==> src/rtl/acq_pkg.sv <==
// rtl/acq_pkg.sv - shared types and state encodings for the acquisition trigger controller
package acq_pkg;

    typedef enum logic [2:0] {
        ST_IDLE      = 3'd0,
        ST_HOLDOFF   = 3'd1,
        ST_ARMED     = 3'd2,
        ST_CAPTURE   = 3'd3,
        ST_WAIT_SWAP = 3'd4
    } acq_state_e;

    typedef enum logic [1:0] {
        MODE_STOP   = 2'd0,
        MODE_NORMAL = 2'd1,
        MODE_AUTO   = 2'd2,
        MODE_SINGLE = 2'd3
    } acq_mode_e;

    typedef enum logic {
        SRC_CMP   = 1'b0,
        SRC_LEVEL = 1'b1
    } acq_src_e;

    typedef enum logic {
        EDGE_RISE = 1'b0,
        EDGE_FALL = 1'b1
    } acq_edge_e;

endpackage

==> src/rtl/acq_trigger_ctrl_if.sv <==
// rtl/acq_trigger_ctrl_if.sv - ADC sample stream and capture-buffer handshake bundle
interface acq_trigger_ctrl_if #(
    parameter int ADW = 12
);
    logic           adc_ce;
    logic [ADW-1:0] adc_data;
    logic           cmp_in;
    logic           stable;
    logic           buf_full;
    logic           rd_busy;
    logic           cap_start;
    logic           cap_abort;
    logic           swap_req;

    modport master (
        output adc_ce, adc_data, cmp_in, stable, buf_full, rd_busy,
        input  cap_start, cap_abort, swap_req
    );

    modport slave (
        input  adc_ce, adc_data, cmp_in, stable, buf_full, rd_busy,
        output cap_start, cap_abort, swap_req
    );
endinterface

==> src/rtl/acq_edge_det.sv <==
// rtl/acq_edge_det.sv - previous-sample registers and level/comparator edge detection
module acq_edge_det
    import acq_pkg::*;
#(
    parameter int ADW = 12
) (
    input  logic           clk,
    input  logic           rst_n,
    input  logic           adc_ce,
    input  logic [ADW-1:0] adc_data,
    input  logic           cmp_in,
    input  logic           en,
    input  logic [ADW-1:0] level,
    input  acq_src_e       src,
    input  acq_edge_e      edg,
    output logic           trig
);

    logic [ADW-1:0] prev_data_q, prev_data_d;
    logic           prev_cmp_q, prev_cmp_d;
    logic           primed_q, primed_d;
    logic           lvl_rise, lvl_fall, cmp_rise, cmp_fall, hit;

    always_comb begin
        prev_data_d = prev_data_q;
        prev_cmp_d  = prev_cmp_q;
        if (adc_ce) begin
            prev_data_d = adc_data;
            prev_cmp_d  = cmp_in;
        end
        // primed drops whenever detection is disabled so the first strobe after arming only loads history
        primed_d = en && (primed_q || adc_ce);

        lvl_rise = (prev_data_q < level) && (adc_data >= level);
        lvl_fall = (prev_data_q > level) && (adc_data <= level);
        cmp_rise = !prev_cmp_q && cmp_in;
        cmp_fall = prev_cmp_q && !cmp_in;

        if (src == SRC_LEVEL) begin
            hit = (edg == EDGE_RISE) ? lvl_rise : lvl_fall;
        end else begin
            hit = (edg == EDGE_RISE) ? cmp_rise : cmp_fall;
        end
        trig = en && adc_ce && primed_q && hit;
    end

    always_ff @(posedge clk or negedge rst_n) begin
        if (!rst_n) begin
            prev_data_q <= '0;
            prev_cmp_q  <= 1'b0;
            primed_q    <= 1'b0;
        end else begin
            prev_data_q <= prev_data_d;
            prev_cmp_q  <= prev_cmp_d;
            primed_q    <= primed_d;
        end
    end

endmodule

==> src/rtl/acq_trigger_ctrl.sv <==
// rtl/acq_trigger_ctrl.sv - trigger/capture sequencer for ping-pong ADC acquisition buffers
module acq_trigger_ctrl
    import acq_pkg::*;
#(
    parameter int ADW = 12,
    parameter int HOW = 16,
    parameter int ATW = 24
) (
    input  logic                clk,
    input  logic                rst_n,
    acq_trigger_ctrl_if.slave   bus,
    input  logic [1:0]          mode,
    input  logic                src_sel,
    input  logic                edge_sel,
    input  logic [ADW-1:0]      level,
    input  logic [HOW-1:0]      holdoff,
    input  logic [ATW-1:0]      auto_to,
    input  logic                arm,
    input  logic                force_trig,
    output logic [2:0]          st,
    output logic                auto_fired,
    output logic [15:0]         trig_cnt
);

    acq_state_e     state_q, state_d;
    logic [HOW-1:0] ho_cnt_q, ho_cnt_d;
    logic [ATW-1:0] to_cnt_q, to_cnt_d;
    logic [ADW-1:0] lvl_q, lvl_d;
    acq_src_e       src_q, src_d;
    acq_edge_e      edg_q, edg_d;
    logic           auto_fired_q, auto_fired_d;
    logic [15:0]    trig_cnt_q, trig_cnt_d;
    logic           cap_start_q, cap_start_d;
    logic           cap_abort_q, cap_abort_d;
    logic           swap_req_q, swap_req_d;

    acq_mode_e      mode_e;
    logic           stop, abort, ho_done, auto_hit, edge_trig, fire;

    assign mode_e = acq_mode_e'(mode);
    assign stop   = (mode_e == MODE_STOP);
    assign abort  = stop || !bus.stable;

    acq_edge_det #(.ADW(ADW)) u_edge_det (
        .clk      (clk),
        .rst_n    (rst_n),
        .adc_ce   (bus.adc_ce),
        .adc_data (bus.adc_data),
        .cmp_in   (bus.cmp_in),
        .en       (state_q == ST_ARMED),
        .level    (lvl_q),
        .src      (src_q),
        .edg      (edg_q),
        .trig     (edge_trig)
    );

    always_comb begin
        ho_done  = (holdoff == '0) || (bus.adc_ce && ((ho_cnt_q + HOW'(1)) >= holdoff));
        auto_hit = (mode_e == MODE_AUTO) && (auto_to != '0) && bus.adc_ce
                   && ((to_cnt_q + ATW'(1)) >= auto_to);
        fire     = force_trig || edge_trig || auto_hit;
    end

    always_comb begin
        state_d = state_q;
        unique case (state_q)
            ST_IDLE: begin
                if (arm && !stop && bus.stable) state_d = ST_ARMED;
            end
            ST_HOLDOFF: begin
                if (abort)        state_d = ST_IDLE;
                else if (ho_done) state_d = ST_ARMED;
            end
            ST_ARMED: begin
                // buf_full has no meaning before capture starts, so it never outranks a trigger here
                if (abort)     state_d = ST_IDLE;
                else if (fire) state_d = ST_CAPTURE;
            end
            ST_CAPTURE: begin
                if (abort)             state_d = ST_IDLE;
                else if (bus.buf_full) state_d = ST_WAIT_SWAP;
            end
            ST_WAIT_SWAP: begin
                // a full buffer must be handed over before any abort can take effect
                if (!bus.rd_busy) begin
                    state_d = (stop || mode_e == MODE_SINGLE) ? ST_IDLE : ST_HOLDOFF;
                end
            end
            default: state_d = ST_IDLE;
        endcase
    end

    always_comb begin
        cap_start_d = (state_q == ST_ARMED) && (state_d == ST_CAPTURE);
        cap_abort_d = (state_q == ST_CAPTURE) && (state_d == ST_IDLE);
        swap_req_d  = (state_q == ST_WAIT_SWAP) && (state_d != ST_WAIT_SWAP);
        trig_cnt_d  = trig_cnt_q + 16'(cap_start_d);

        auto_fired_d = auto_fired_q;
        if (cap_start_d) begin
            if (edge_trig)                    auto_fired_d = 1'b0;
            else if (!force_trig && auto_hit) auto_fired_d = 1'b1;
        end

        ho_cnt_d = '0;
        if (state_q == ST_HOLDOFF) ho_cnt_d = bus.adc_ce ? ho_cnt_q + HOW'(1) : ho_cnt_q;
        to_cnt_d = '0;
        if (state_q == ST_ARMED)   to_cnt_d = bus.adc_ce ? to_cnt_q + ATW'(1) : to_cnt_q;

        lvl_d = lvl_q;
        src_d = src_q;
        edg_d = edg_q;
        if (state_d == ST_ARMED && state_q != ST_ARMED) begin
            lvl_d = level;
            src_d = acq_src_e'(src_sel);
            edg_d = acq_edge_e'(edge_sel);
        end
    end

    always_ff @(posedge clk or negedge rst_n) begin
        if (!rst_n) begin
            state_q      <= ST_IDLE;
            ho_cnt_q     <= '0;
            to_cnt_q     <= '0;
            lvl_q        <= '0;
            src_q        <= SRC_CMP;
            edg_q        <= EDGE_RISE;
            auto_fired_q <= 1'b0;
            trig_cnt_q   <= '0;
            cap_start_q  <= 1'b0;
            cap_abort_q  <= 1'b0;
            swap_req_q   <= 1'b0;
        end else begin
            state_q      <= state_d;
            ho_cnt_q     <= ho_cnt_d;
            to_cnt_q     <= to_cnt_d;
            lvl_q        <= lvl_d;
            src_q        <= src_d;
            edg_q        <= edg_d;
            auto_fired_q <= auto_fired_d;
            trig_cnt_q   <= trig_cnt_d;
            cap_start_q  <= cap_start_d;
            cap_abort_q  <= cap_abort_d;
            swap_req_q   <= swap_req_d;
        end
    end

    assign st            = state_q;
    assign auto_fired    = auto_fired_q;
    assign trig_cnt      = trig_cnt_q;
    assign bus.cap_start = cap_start_q;
    assign bus.cap_abort = cap_abort_q;
    assign bus.swap_req  = swap_req_q;

endmodule

==> src/flat_wrapper.sv <==
// flat-port wrapper written by rule: the top's interface ports become plain ports
module acq_trigger_ctrl_flat import acq_pkg::*;
#(
    parameter int ADW = 12,
    parameter int HOW = 16,
    parameter int ATW = 24
)
  (clk, rst_n, mode, src_sel, edge_sel, level, holdoff, auto_to, arm, force_trig, st, auto_fired, trig_cnt, bus_adc_ce, bus_adc_data, bus_cmp_in, bus_stable, bus_buf_full, bus_rd_busy, bus_cap_start, bus_cap_abort, bus_swap_req);
  acq_trigger_ctrl_if #(.ADW(ADW)) bus_i ();
  input  logic clk;
  input  logic rst_n;
  input  logic [1:0] mode;
  input  logic src_sel;
  input  logic edge_sel;
  input  logic [ADW-1:0] level;
  input  logic [HOW-1:0] holdoff;
  input  logic [ATW-1:0] auto_to;
  input  logic arm;
  input  logic force_trig;
  output logic [2:0] st;
  output logic auto_fired;
  output logic [15:0] trig_cnt;
  input wire logic [$bits(bus_i.adc_ce)-1:0] bus_adc_ce;
  input wire logic [$bits(bus_i.adc_data)-1:0] bus_adc_data;
  input wire logic [$bits(bus_i.cmp_in)-1:0] bus_cmp_in;
  input wire logic [$bits(bus_i.stable)-1:0] bus_stable;
  input wire logic [$bits(bus_i.buf_full)-1:0] bus_buf_full;
  input wire logic [$bits(bus_i.rd_busy)-1:0] bus_rd_busy;
  output wire logic [$bits(bus_i.cap_start)-1:0] bus_cap_start;
  output wire logic [$bits(bus_i.cap_abort)-1:0] bus_cap_abort;
  output wire logic [$bits(bus_i.swap_req)-1:0] bus_swap_req;
  assign bus_i.adc_ce = bus_adc_ce;
  assign bus_i.adc_data = bus_adc_data;
  assign bus_i.cmp_in = bus_cmp_in;
  assign bus_i.stable = bus_stable;
  assign bus_i.buf_full = bus_buf_full;
  assign bus_i.rd_busy = bus_rd_busy;
  assign bus_cap_start = bus_i.cap_start;
  assign bus_cap_abort = bus_i.cap_abort;
  assign bus_swap_req = bus_i.swap_req;
  acq_trigger_ctrl #(.ADW(ADW), .HOW(HOW), .ATW(ATW)) u_core (.clk(clk), .rst_n(rst_n), .bus(bus_i), .mode(mode), .src_sel(src_sel), .edge_sel(edge_sel), .level(level), .holdoff(holdoff), .auto_to(auto_to), .arm(arm), .force_trig(force_trig), .st(st), .auto_fired(auto_fired), .trig_cnt(trig_cnt));
endmodule
==> config.mk <==
export PLATFORM = asap7
export DESIGN_NAME = acq_trigger_ctrl_flat
export DESIGN_NICKNAME = d
export VERILOG_FILES = /design/src/rtl/acq_pkg.sv /design/src/rtl/acq_trigger_ctrl_if.sv /design/src/rtl/acq_edge_det.sv /design/src/rtl/acq_trigger_ctrl.sv /design/src/flat_wrapper.sv
export SDC_FILE = /design/constraint.sdc
export NUM_CORES = 1
export LEC_CHECK = 0
export BUFFER_PORTS_ARGS = -buffer_cell BUFx2_ASAP7_75t_R
export CAP_MARGIN = 20
export CORE_MARGIN = 1.2
export CORE_UTILIZATION = 60
export CORNER = TC
export CTS_CLUSTER_DIAMETER = 30
export DETAILED_ROUTE_END_ITERATION = 10
export GPL_TIMING_DRIVEN = 1
export HOLD_SLACK_MARGIN = 15.0
export PLACE_DENSITY = 0.85
export SYNTH_ARGS = -nofsm -noshare
export SYNTH_HDL_FRONTEND = slang
export SYNTH_SLANG_ARGS = --single-unit
==> constraint.sdc <==
# times in ps, capacitances in fF
create_clock -name clk -period 972 [get_ports clk]
set_input_delay 48.6 -clock clk [delete_from_list [all_inputs] [get_ports clk]]
set_output_delay 48.6 -clock clk [all_outputs]
set_load 1 [all_outputs]
# [Yosys cells after proc, flatten, opt, wreduce, memory -nomap -nowiden]
# Cells that the tools add are included.
[totals] latch_bits=0 wordCells=91 inputBits=77 ram_bits=0 mem_bits_ro=0 output_inout_bits=23 mem_count=0 regBits=91
[classes] n_shift=0 order_cmp=6 n_mul=0 n_bitwise=0 muxes=19 addsub=3 eq_ne=12 div=0 reduce_logical=37
[ops] cell="2-to-1 mux 24 bit" count=2
[ops] cell="2-to-1 mux 16 bit" count=2
[ops] cell="adder 24 x 1 -> 24 bit (second input constant)" count=1
[ops] cell=">= comparator 24 bit" count=1
[ops] cell="2-to-1 mux 3 bit" count=8
[ops] cell="nonzero test 24 bit" count=1
[ops] cell="logical AND 1 bit" count=19
[ops] cell="adder 16 x 1 -> 16 bit" count=1
[ops] cell="adder 16 x 1 -> 16 bit (second input constant)" count=1
[ops] cell=">= comparator 16 bit" count=1
[ops] cell="logical NOT 16 bit" count=1
[ops] cell="case mux 3 bit (5 select lines)" count=1
[ops] cell="== test 3 x 2 -> 1 bit (second input constant)" count=4
[ops] cell=">= comparator 12 bit" count=1
[ops] cell="> comparator 12 bit" count=1
[ops] cell="<= comparator 12 bit" count=1
[ops] cell="< comparator 12 bit" count=1
[ops] cell="logical NOT 3 bit" count=2
[ops] cell="logical OR 1 bit" count=6
[ops] cell="2-to-1 mux 1 bit" count=6
[ops] cell="logical NOT 1 bit" count=5
[ops] cell="== test 2 bit (second input constant)" count=2
[ops] cell="!= test 2 bit (second input constant)" count=2
[ops] cell="== test 3 x 1 -> 1 bit (second input constant)" count=1
[ops] cell="6 further kinds" count=6

# [Logic depth before layout (Yosys ltp)]
# Gate-level depths: netlist of run 1.
[depth] ltp_word=13 ltp_mapped=13 depth_no_buf=11

# [Hierarchy]
# From an unflattened synthesis of run 1, not the netlist that was laid out.
[hier_totals] cells_unflattened=769 hier_area_um2=101.754
[modules_own_cells] module="acq_trigger_ctrl" area_each_um2=84.054 cells_each=637 seq_area_each_um2=29.189 n_inst=1
[modules_own_cells] module="acq_edge_det" area_each_um2=17.700 cells_each=132 seq_area_each_um2=5.307 n_inst=1

# [Worst setup path before layout of run 1]
# No wires, ideal clock.
[synth_path] kind="flip-flop to flip-flop" startpoint="register u_core.to_cnt_q[0]" endpoint="register u_core.trig_cnt_q[14], in the netlist u_core.trig_cnt[14]" path_buffers=2 slack_ps=466.0 period_less_slack_ps=506.0 t_required_ps=943.4 arrival_time_ps=477.3 path_stages_with_launch=13 setup_ps=28.6 path_cell_list="DFFASRHQNx1 > BUFx6f > OR5x1 > OR4x1 > OR4x1 > XNOR2x2 > OA22x2 > AND5x1 > AND4x1 > AO21x2 > BUFx6f > OA211x2 > XNOR2x1"
[synth_between] elab_chain_cells=10
[synth_lines] item="start: declaration" line_no="acq_trigger_ctrl.sv:27" rtl="logic [ATW-1:0] to_cnt_q, to_cnt_d;"
[synth_lines] item="start signal: assignment" line_no="acq_trigger_ctrl.sv:136" rtl="to_cnt_q <= to_cnt_d;"
[synth_lines] item="adder 24 x 1 -> 24 bit" line_no="acq_trigger_ctrl.sv:60" rtl="&& ((to_cnt_q + ATW'(1)) >= auto_to);"
[synth_lines] item=">= comparator 24 bit" line_no="acq_trigger_ctrl.sv:60"
[synth_lines] item="logical AND 1 bit" line_no="acq_trigger_ctrl.sv:60"
[synth_lines] item="logical OR 1 bit" line_no="acq_trigger_ctrl.sv:61" rtl="fire = force_trig || edge_trig || auto_hit;"
[synth_lines] item="2-to-1 mux 3 bit" line_no="acq_trigger_ctrl.sv:77" rtl="else if (fire) state_d = ST_CAPTURE;"
[synth_lines] item="2-to-1 mux 3 bit" line_no="acq_trigger_ctrl.sv:76" rtl="if (abort) state_d = ST_IDLE;"
[synth_lines] item="case mux 3 bit (5 select lines)" line_no="acq_trigger_ctrl.sv:66" rtl="unique case (state_q)"
[synth_lines] item="== test 3 x 2 -> 1 bit" line_no="acq_trigger_ctrl.sv:94" rtl="cap_start_d = (state_q == ST_ARMED) && (state_d == ST_CAPTURE);"
[synth_lines] item="logical AND 1 bit" line_no="acq_trigger_ctrl.sv:94"
[synth_lines] item="adder 16 x 1 -> 16 bit" line_no="acq_trigger_ctrl.sv:97" rtl="trig_cnt_d = trig_cnt_q + 16'(cap_start_d);"
[synth_lines] item="net u_core.trig_cnt_d[14]" line_no="acq_trigger_ctrl.sv:32" rtl="logic [15:0] trig_cnt_q, trig_cnt_d;"
[synth_lines] item="end signal: assignment" line_no="acq_trigger_ctrl.sv:141" rtl="trig_cnt_q <= trig_cnt_d;"
[synth_lines] item="end: declaration" line_no="acq_trigger_ctrl.sv:32"
# The timed path passes the listed nets, and every way through them passes these cells.
# A chain may end at the register's enable or synchronous reset.

# [Worst setup path after layout of run 1]
[layout_path] startpoint="register u_core.to_cnt_q[0]" endpoint="register u_core.trig_cnt_q[0], in the netlist u_core.trig_cnt[0]"
[layout_between] elab_chain_cells=10
[layout_lines] item="adder 24 x 1 -> 24 bit" line_no="acq_trigger_ctrl.sv:60"
[layout_lines] item=">= comparator 24 bit" line_no="acq_trigger_ctrl.sv:60"
[layout_lines] item="logical AND 1 bit" line_no="acq_trigger_ctrl.sv:60"
[layout_lines] item="logical OR 1 bit" line_no="acq_trigger_ctrl.sv:61"
[layout_lines] item="2-to-1 mux 3 bit" line_no="acq_trigger_ctrl.sv:77"
[layout_lines] item="2-to-1 mux 3 bit" line_no="acq_trigger_ctrl.sv:76"
[layout_lines] item="case mux 3 bit (5 select lines)" line_no="acq_trigger_ctrl.sv:66"
[layout_lines] item="== test 3 x 2 -> 1 bit" line_no="acq_trigger_ctrl.sv:94"
[layout_lines] item="logical AND 1 bit" line_no="acq_trigger_ctrl.sv:94"
[layout_lines] item="net u_core.cap_start_d" line_no="acq_trigger_ctrl.sv:33" rtl="logic cap_start_q, cap_start_d;"
[layout_lines] item="adder 16 x 1 -> 16 bit" line_no="acq_trigger_ctrl.sv:97"
[layout_lines] item="net u_core.trig_cnt_d[0]" line_no="acq_trigger_ctrl.sv:32"
# The timed path passes the listed nets, and every way through them passes these cells.

==> results of run 1 <==
-- layout make-up --
class	instances	area [um2]
repair buffers	129	9.45
fillers	912	50.8
flip-flops and latches	91	34.5
well taps	96	2.80
clock buffers	10	0.991
multi-input cells	545	61.1
clock inverters	6	0.991
tie cells	91	3.98
inverters	108	4.75
-- worst max-delay path: stages (launching register included) --
cell         delay (ps)
DFFASRHQNx1          95
OR5x1                94
OR4x1                89
OR4x1                54
XNOR2x2              37
OA22x2               27
AND5x1               44
AND4x1               30
AO21x2               43
OAI21x1              31
INVx2                18
XNOR2x1              23
-- routing by layer --
metal / share of wire [%] / vias up / global-route usage [%]
M7: 0 / - / 0
M6: 0 / 0 / 0
M5: 3.5 / 0 / 3.10
M4: 11 / 66 / 2.43
M3: 49 / 506 / 20.6
M2: 36 / 4368 / 23.9
M1: - / 3059 / -
-- synthesized netlist by cell type, types with 5 or more instances --
cell         number
INVx1           107
AND2x2           31
XOR2x2           19
AO32x1            6
NAND2x1          33
AOI21x1           5
AO221x1           7
OR2x2            18
DFFASRHQNx1      91
OR3x1            52
OR5x1            13
MAJx2             5
AND3x1           45
AND4x1            9
AOI22x1           5
OA21x2           25
AO21x1           55
BUFx2            34
AND5x1            6
XNOR2x1           8
OR4x1            26
XNOR2x2          44
AO22x1           11
OAI21x1          21
NOR2x1           17
OA22x2            7
OA211x2          51
-- stage by stage --
stage | utilization (%) | setup WS (ps) | total power (uW) | hold slack (ps) | cell area [um2]
floorplan | - | 466 | 179 | 27.4 | 107
finish | 70.0 | 357 | 264 | 17.3 | 119
global placement | 67.6 | 372 | 200 | 57.1 | 115
global route | 70.0 | 340 | 274 | 15.1 | 119
CTS | 69.8 | 361 | 264 | 15.1 | 118
detailed placement | 67.6 | 365 | 201 | 56.6 | 115
-- logic make-up (layout without fill, tap and decap cells) --
| family | Yosys count | count (layout) |
|---|---|---|
| fa+ha+maj | 5 | 5 |
| other cells | 1 | 91 |
| xor+xnor | 71 | 71 |
| compound gates | 213 | 213 |
| buf+inv | 147 | 253 |
| simple gates | 256 | 256 |
| flops | 91 | 91 |
-- sequential cells by signal (all words and copies together) (netlist names) --
signal	flops
u_core.edg_q	1
u_core.bus.swap_req	1
u_core.to_cnt_q	24
u_core.trig_cnt	16
u_core.bus.cap_abort	1
u_core.u_edge_det.primed_q	1
u_core.ho_cnt_q	16
u_core.bus.cap_start	1
u_core.lvl_q	12
u_core.st	3
u_core.auto_fired	1
u_core.u_edge_det.prev_cmp_q	1
u_core.u_edge_det.prev_data_q	12
u_core.src_q	1
-- power groups by stage --
stage	logic [uW]	clock network (uW)	registers (uW)
after floorplan	70.5	0	108
after global placement	87.1	0	113
after global routing	94.7	67.2	112
after CTS	89.5	64.0	110
final	90.1	63.4	111
after detailed placement	87.7	0	113
-- how the worst max path moves through the flow --
stage	end	slack, ps	cells past startpoint
global placement	u_core.trig_cnt[0]	372	11
finish	u_core.trig_cnt[0]	357	11
global route	u_core.trig_cnt[0]	340	11
detailed placement	u_core.trig_cnt[0]	365	11
CTS	u_core.trig_cnt[0]	361	11
floorplan	u_core.trig_cnt[14]	466	12
-- what timing repair did --
| item | 4_1_cts | 5_1_grt |
|---|---|---|
| hold buffers | 23 | 5 |
| setup buffers | 0 | 0 |
| hold endpoints to repair | 42 | 5 |
==> flow_summary.toml, run 1 <==
[status]
status = "finished clean"

[grt]
grt_overflow = 0
grt_first_pass_wirelength_um = 3350
grt_max_degree = 70
grt_pass1_vias = 7300
track_usage_pct = 10.2

[logic_synthesis]
syn_area_um2 = 103
synth_area_leaders = "DFFASRHQNx1 (33%), XNOR2x2 (6.8%), OA211x2 (5.7%)"
avgSynthCellArea_um2 = 0.132
synthSimpleGateAreaFrac_pct = 23.1
synth_seq_cells = 91
ys_warn_count = 1
synth_comb_area_leader = "compound AO/OA/AOI/OAI gates"
synth-main-ff-cell = "DFFASRHQNx1"
ys_types = 41
synth_xor_area_share_pct = 11.1
synth_top_cell_by_area = "DFFASRHQNx1"
seq_area_frac_synth_pct = 33.3
synthAdderAreaFrac_pct = 0.634
synth_cells = 784
synth_compound_gate_area_share_pct = 24.2
netlist.area_leader.share_pct = 33.3
async_reset_ff_share_pct = 100

[worst_setup_path]
path_class = "reg2reg"
worstPathArrival_ps = 663
critPathLaunch = "u_core.to_cnt_q[0]"
critPathMaxFanout = 17
startpoint_type = "flop"
r2r_end = "u_core.trig_cnt[0]"
end_kind = "flop"
worstRegToRegCells = 11
worst_ep_required_time_ps = 1021
reg2reg_slack_ps = 357
r2r_start = "u_core.to_cnt_q[0]"

[timing]
setup_violations = 0
slew_headroom_pct = 18.4
clock.fmax_mhz = 1630
period_share_pct = 63.2
period_needed_ps = 615
drv_slew = 0
fin_skew_ps = 5.47
hold_viol_final = 0
worst_pin_slew_ps = 261
rsz0062_at_grt = "false"
timing.setup.tns_ps = 0

[pwr]
seqPwrFrac_pct = 41.9
pwr-share-comb_pct = 34.1
p_int_uw = 163
netSwitchingFraction_pct = 38.3
switchingPower_uw = 101
pwr-share-clk_pct = 24.0
irDropWorstVdd_v = 0.000995
power.density_mw_per_mm2 = 2230
p_leak_uw = 0.0873

[clock_network]
root_buffer = "BUFx4"
clock_latency_ps = 68
cts_sinks = 91
cts_buffer_depth = 2
post_cts_resized = 0
cts.reportedPaths.clkPinSlew_ps = 32
cts_inserted_buffers = 9
cts_max_level = 3
cts_tree = "done"

[worst_hold_path]
holdPathStages = 4
hold_end = "u_core.bus.swap_req"
min_path_type = "in2reg"
min-delay-start = "bus_rd_busy"

[finish]
final_common_cell = "BUFx2"
area_growth_pct = 14.6
antennaDiodeCount = 0
final_cells = 1076
fin_nets = 1052
layout_common_cells = "BUFx2 (127), INVx1 (106), DFFASRHQNx1 (91), TIEHIx1 (91), AO21x1 (55)"
drive_above_1_share_pct = 36.9

[route]
drtPass1Iterations = 4
wl_m4_um = 223
postRouteAntennaNets = 0
wl_per_cell_um = 1.90
drc = 0
routedLengthm2_um = 742
vias = 7999
wl_um = 2040
wl_m3_um = 1000
viasPerCell = 7.43
drt_iter0_drc = 282

[die]
rows = 48
die_h_um = 15.5
start_util_pct = 61.1
io_pins = 100
core_area_um2 = 169
die_x_um = 15.5
die-area_um2 = 241

[placement]
dp_cells = 1032
gp_congestion = 0.584
dp_hpwl_um = 1480
port_buffers = 99

[job]
maxCapViolations = 0
Note: power is estimated with default switching activity, not from simulation.
==> inputs of run 2 (changes only) <==
Settings changed: ABC_AREA set to 1.
Clock period 972 ps to 569 ps, I/O delays scaled along.
==> run 2 against run 1 <==
  * Sequential power is 51% higher
  * Critical path type unchanged
  * Largest cell class unchanged
  * Maximum frequency rose by 13%
  * Synthesized area is 11% higher
  * Sequential cell count stayed put
  * Register-to-register slack got worse by 330 ps
  * Die area rose by 9.5%
  * Critical path depth up 8
  * Combinational power up 70%
  * Cell count up 23%
  * Critical endpoint is now u_core.trig_cnt[13]
  * First-iteration DRC count is 49% lower
==> flow_summary.toml, run 2 <==
[route]
vias = 8750
drc = 0
postRouteAntennaNets = 0
drt_iter0_drc = 145
wl_m4_um = 240
drtPass1Iterations = 4
wl_m3_um = 1180
wl_um = 2300
wl_per_cell_um = 1.73
routedLengthm2_um = 812
viasPerCell = 6.60

[finish]
final_common_cell = "INVx1"
regMostFlops = "u_core.to_cnt_q"
largest_reg_flops = 24
area_growth_pct = 19.6
layout_common_cells = "INVx1 (187), BUFx2 (186), NOR2x1 (123), NAND2x1 (101)"
fin_nets = 1297
nFillCells = 951
antennaDiodeCount = 0
drive_above_1_share_pct = 28.8

[status]
status = "finished clean"

[timing]
fin_skew_ps = 6.04
setup_violations = 0
rsz0062_at_grt = "false"
hold_slack_ps = 18.0
hold_viol_final = 0
timing.setup.tns_ps = 0
clock.fmax_mhz = 1840
period_needed_ps = 542
drv_slew = 0
slew_headroom_pct = 32.3
worst_pin_slew_ps = 217
period_share_pct = 95.3

[pwr]
p_leak_uw = 0.102
pwr-share-clk_pct = 27.0
netSwitchingFraction_pct = 39.3
p_int_uw = 267
pwr-share-comb_pct = 34.8
power.density_mw_per_mm2 = 3200
irDropWorstVdd_v = 0.00162
seqPwrFrac_pct = 38.2
switchingPower_uw = 173

[logic_synthesis]
netlist_top_cells_count = "INVx1 (187), NOR2x1 (123), NAND2x1 (101)"
synth_area_leaders = "DFFASRHQNx1 (30%), NOR2x1 (9.3%), NAND2x1 (7.7%)"
avgSynthCellArea_um2 = 0.124
ys_warn_count = 1
synth_seq_cells = 91
yosysMostFrequentCell = "INVx1"
async_reset_ff_share_pct = 100
syn_area_um2 = 115
netlist.area_leader.share_pct = 29.9
synth_top_cell_by_area = "DFFASRHQNx1"
ys_types = 38
seq_area_frac_synth_pct = 29.9
synth_cells = 931
synth-main-ff-cell = "DFFASRHQNx1"

[placement]
port_buffers = 99
dp_hpwl_um = 1760
gp_congestion = 0.577

[die]
start_util_pct = 62.0
rows = 50
die_x_um = 16.3
die_h_um = 16.3
io_pins = 100
die-area_um2 = 264
core_area_um2 = 186

[grt]
grt_first_pass_wirelength_um = 3780
track_usage_pct = 10.7
grt_overflow = 0
grt_max_degree = 47
grt_pass1_vias = 8241

[worst_setup_path]
crit_path_cell_trace = "NOR2x1 -> NAND2x1 -> INVx1 -> NAND2x1 -> INVx1 -> NAND2x2 -> OAI21x1 -> NAND2x1 -> XOR2x2 -> NAND2x1 -> NOR2x2 -> NAND2x1 -> AOI21x1 -> OAI21x1 -> NAND2x2 -> NAND2x2 -> NOR3x1 -> NAND3x1 -> XOR2x2"
path_delay_family = "simple AND/OR/NAND/NOR gates"
worst-path-buf-inv = 2
startpoint_type = "flop"
worstPathArrival_ps = 593
worst_ep_required_time_ps = 620
slowest_stage = "DFFASRHQNx1"
crit_path_max_incr_delay_ps = 80
end_kind = "flop"
path_class = "reg2reg"
cp_common_cell = "NAND2x1"
critPathMaxFanout = 7

[clock_network]
cts_tree = "done"
cts_sinks = 91
root_buffer = "BUFx4"
cts_inserted_buffers = 9
clock_latency_ps = 67
cts_max_level = 3
cts_buffer_depth = 2
cts.reportedPaths.clkPinSlew_ps = 29
post_cts_resized = 0

[worst_hold_path]
min_path_type = "in2reg"

[job]
maxCapViolations = 0
run 2: stage by stage:
stage / utilization (%) / cells / instance area, um2 / power, uW / setup WS, ps
floorplan: - / 1021 / 119 / 282 / 44.8
global placement: 69.1 / 1212 / 129 / 310 / 22.4
detailed placement: 69.1 / 1212 / 129 / 312 / 13.7
global route: 74.1 / 1325 / 138 / 455 / 3.40
CTS: 73.5 / 1314 / 137 / 439 / 7.48
finish: 74.1 / 1325 / 138 / 441 / 26.9
run 2: cell families after synthesis:
kind of cell,synth area share [%]
AOI/OAI and AO/OA,20.1
xor gates and xnor gates,8.07
adders and majority gates,0.342
buffers and inverters,8.48
DFF,29.9
other,0.0380
and+or+nand+nor,33.0
run 2: repair_timing:
item	in CTS	in global routing
setup buffers	0	9
endpoints found under the hold margin	78	4
endpoints found under the setup margin	0	24
hold buffers	86	2
run 2: worst paths after layout:
path                                    startpoint                               end  slack [ps]  depth (start not counted)
worst max-delay path            u_core.to_cnt_q[9]               u_core.trig_cnt[13]          27                         19
worst min-delay path               bus_adc_data[7]  u_core.u_edge_det.prev_data_q[7]          18                          4
worst max register to register  u_core.to_cnt_q[9]               u_core.trig_cnt[13]          27                         19
worst min register to register   u_core.auto_fired                 u_core.auto_fired          58                          1
max in group asynchronous                    rst_n                u_core.ho_cnt_q[1]         472                          4
min in group asynchronous                    rst_n                u_core.trig_cnt[9]          27                          4
run 2: per-layer routing:
metal / vias to the layer above / global-route usage, % / share of wire (%)
M7: - / 0 / 0
M6: 0 / 0 / 0
M5: 0 / 2.31 / 2.6
M4: 64 / 2.39 / 10
M3: 520 / 22.7 / 52
M2: 4695 / 24.4 / 35
M1: 3471 / - / -
run 2: area by class of cell:
| type | count | area [um2] | area share [%] |
|---|---|---|---|
| sequential | 91 | 34.5 | 25.0 |
| clock buffer | 11 | 1.33 | 0.963 |
| multi-input combinational | 634 | 70.9 | 51.4 |
| inverter | 189 | 8.31 | 6.03 |
| tie | 91 | 3.98 | 2.89 |
| timing repair buffer | 204 | 15.4 | 11.2 |
| clock inverter | 5 | 0.510 | 0.370 |
| tap | 100 | 2.92 | 2.12 |
run 2: power by group through the flow:
| stage | logic [uW] | registers [uW] | clock network [uW] |
|---|---|---|---|
| finish | 153 | 168 | 119 |
| global route | 161 | 169 | 126 |
| CTS | 150 | 168 | 121 |
| detailed placement | 140 | 172 | 0 |
| global placement | 138 | 172 | 0 |
| floorplan | 114 | 168 | 0 |
run 2: worst min-delay path, stage by stage:
cell    delay [ps]
BUFx2           15
BUFx2           21
BUFx2           19
AO21x1          19
==> inputs of run 3 (changes only) <==
Settings changed: CELL_PAD_IN_SITES_DETAIL_PLACEMENT set to 1, CELL_PAD_IN_SITES_GLOBAL_PLACEMENT set to 2, CORE_UTILIZATION 60 to 39.
==> run 3 against run 2 <==
  * Critical path depth grew 3
  * Worst setup slack lost 1.8 ps
  * Die area grew 45%
  * Count of clock-buffer cells in the layout shrank 2
  * Worst hold slack lost 1.1 ps
  * First-iteration DRC count is the same
  * Largest cell class unchanged
  * Non-clock buffer count grew 11
  * Maximum frequency shrank 0.34%
  * Global-route usage shrank 2.4 points
  * Register-to-register slack lost 2 ps
  * Clock skew grew 0.29 ps
  * Sequential power is essentially flat
==> flow_summary.toml, run 3 (synthesis gave the netlist of run 2 again) <==
[timing]
setup_violations = 0
period_needed_ps = 544
clock.fmax_mhz = 1840
worst_slack_ps = 25.0
fin_skew_ps = 6.33
hold_viol_final = 0
drv_slew = 0
slew_headroom_pct = 27.7
period_share_pct = 95.6
worst_pin_slew_ps = 231
rsz0062_at_grt = "false"
timing.setup.tns_ps = 0
hold_slack_ps = 16.8

[job]
maxCapViolations = 0

[worst_setup_path]
crit_path_cell_trace = "NOR2x2 -> NAND2x2 -> NOR2x2 -> NAND2x2 -> NOR2x2 -> NAND2x2 -> NAND2x2 -> AOI21x1 -> INVx3 -> NAND3x1 -> NOR2x1 -> NAND2x1 -> AOI21x1 -> OAI21x1 -> NAND2x2 -> AOI21x1 -> OAI21x1 -> NOR2x2 -> BUFx6f -> AOI21x1 -> NOR2x2 -> BUFx2"
worst_ep_required_time_ps = 621
r2r_end = "u_core.lvl_q[8]"
critPathMaxFanout = 8
path_class = "reg2reg"
startpoint_type = "flop"
slowest_stage = "DFFASRHQNx1"
reg2reg_slack_ps = 25
worstRegToRegCells = 22
worstPathArrival_ps = 596
crit_path_max_incr_delay_ps = 71
r2r_start = "u_core.to_cnt_q[1]"
path_delay_family = "simple AND/OR/NAND/NOR gates"
end_kind = "flop"
critPathLaunch = "u_core.to_cnt_q[1]"
worst-path-buf-inv = 3

[finish]
drive_above_1_share_pct = 29.7
nFillCells = 2123
fin_nets = 1308
area_growth_pct = 21.2
final_core_util_pct = 48.0
antennaDiodeCount = 0
final_common_cell = "BUFx2"
postLayoutCellArea_um2 = 140
largest_reg_flops = 24
regMostFlops = "u_core.to_cnt_q"
layout_common_cells = "BUFx2 (189), INVx1 (187), NOR2x1 (122), NAND2x1 (101)"

[pwr]
pwr-share-comb_pct = 36.3
p_leak_uw = 0.103
seqPwrFrac_pct = 38.5
power.density_mw_per_mm2 = 3120
pwr-share-clk_pct = 25.1
switchingPower_uw = 178
irDropWorstVdd_v = 0.00127
netSwitchingFraction_pct = 40.8
p_int_uw = 258

[clock_network]
cts_inserted_buffers = 9
clock_latency_ps = 68
root_buffer = "BUFx4"
cts_tree = "done"
cts.reportedPaths.clkPinSlew_ps = 29
cts_sinks = 91
cts_max_level = 3
cts_buffer_depth = 2

[die]
rows = 63
start_util_pct = 39.6
die_x_um = 19.6
core_area_um2 = 291
die-area_um2 = 384
io_pins = 100
die_h_um = 19.6

[route]
wl_m3_um = 1320
vias = 8678
drtPass1Iterations = 3
viasPerCell = 6.37
wl_m4_um = 144
drc = 0
wl_um = 2580
drt_iter0_drc = 145
wl_per_cell_um = 1.89
postRouteAntennaNets = 0
routedLengthm2_um = 1050

[placement]
gp_congestion = 0.532
port_buffers = 99
placed_area_um2 = 129
pre_cts_ws_ps = 22.3
dp_hpwl_um = 1990

[grt]
grt_first_pass_wirelength_um = 4160
grt_max_degree = 49
grt_overflow = 0
grt_pass1_vias = 8654
track_usage_pct = 8.25

[worst_hold_path]
hold_end = "u_core.to_cnt_q[0]"
holdPathStages = 4
min_path_type = "in2reg"
min-delay-start = "bus_adc_ce"

[status]
status = "finished clean"
## run 3: cell types whose count changed in the layout (fill, tap and decap cells not counted), sizes merged
| cell | before | now |
|---|---|---|
| BUF | 215 | 224 |
| CKINVDC | 0 | 1 |
| INV | 194 | 195 |
## run 3: per-layer routing
metal / GRT usage [%] / vias up / share of wire, %
M1: - / 3490 / -
M2: 18.6 / 4818 / 41
M3: 17.8 / 305 / 51
M4: 1.78 / 65 / 5.6
M5: 1.62 / 0 / 2.6
M6: 0 / 0 / 0
M7: 0 / - / 0
## run 3: worst max path at each step
| stage | endpoint | slack [ps] | depth (start not counted) |
|---|---|---|---|
| 2_1_floorplan | u_core.edg_q | 45 | 21 |
| 3_3_place_gp | u_core.lvl_q[9] | 30 | 20 |
| 3_5_place_dp | u_core.src_q | 22 | 18 |
| 4_1_cts | u_core.src_q | 4 | 21 |
| 5_1_grt | u_core.lvl_q[5] | 0.8 | 22 |
| 6_report | u_core.lvl_q[8] | 25 | 22 |
## run 3: layout make-up
type                       instances  area, um2  share of cell area [%]
tie                               91       3.98                    2.85
timing repair buffer             215       16.2                    11.6
tap                              126       3.67                    2.63
multi-input combinational        634       71.2                    51.0
inverter                         189       8.31                    5.95
clock buffer                       9      0.919                   0.658
sequential                        91       34.5                    24.7
clock inverter                     7      0.846                   0.605
## run 3: power by group through the flow
| stage | Clock (uW) | Combinational, uW | Sequential, uW |
|---|---|---|---|
| 2_1_floorplan | 0 | 114 | 168 |
| 3_3_place_gp | 0 | 140 | 172 |
| 3_5_place_dp | 0 | 141 | 172 |
| 4_1_cts | 111 | 156 | 168 |
| 5_1_grt | 118 | 167 | 169 |
| 6_report | 109 | 158 | 168 |
## run 3: worst reg2reg max path, delay by kind of cell (launching register included)
family | cells | stage delay, ps
simple gates | 13 | 283
compound gates | 6 | 114
flops | 1 | 71
buf+inv | 3 | 61
## run 3: stage by stage
| stage | power (uW) | cells |
|---|---|---|
| floorplan | 282 | 1021 |
| global placement | 312 | 1240 |
| detailed placement | 314 | 1240 |
| CTS | 435 | 1346 |
| global route | 454 | 1362 |
| finish | 435 | 1362 |
## run 3: repair_timing
| action | CTS | global route |
|---|---|---|
| hold buffers | 90 | 1 |
| gates resized for setup | 0 | 3 |
| endpoints found under the hold margin | 84 | 1 |
| endpoints found under the setup margin | 0 | 15 |
| setup buffers | 0 | 15 |
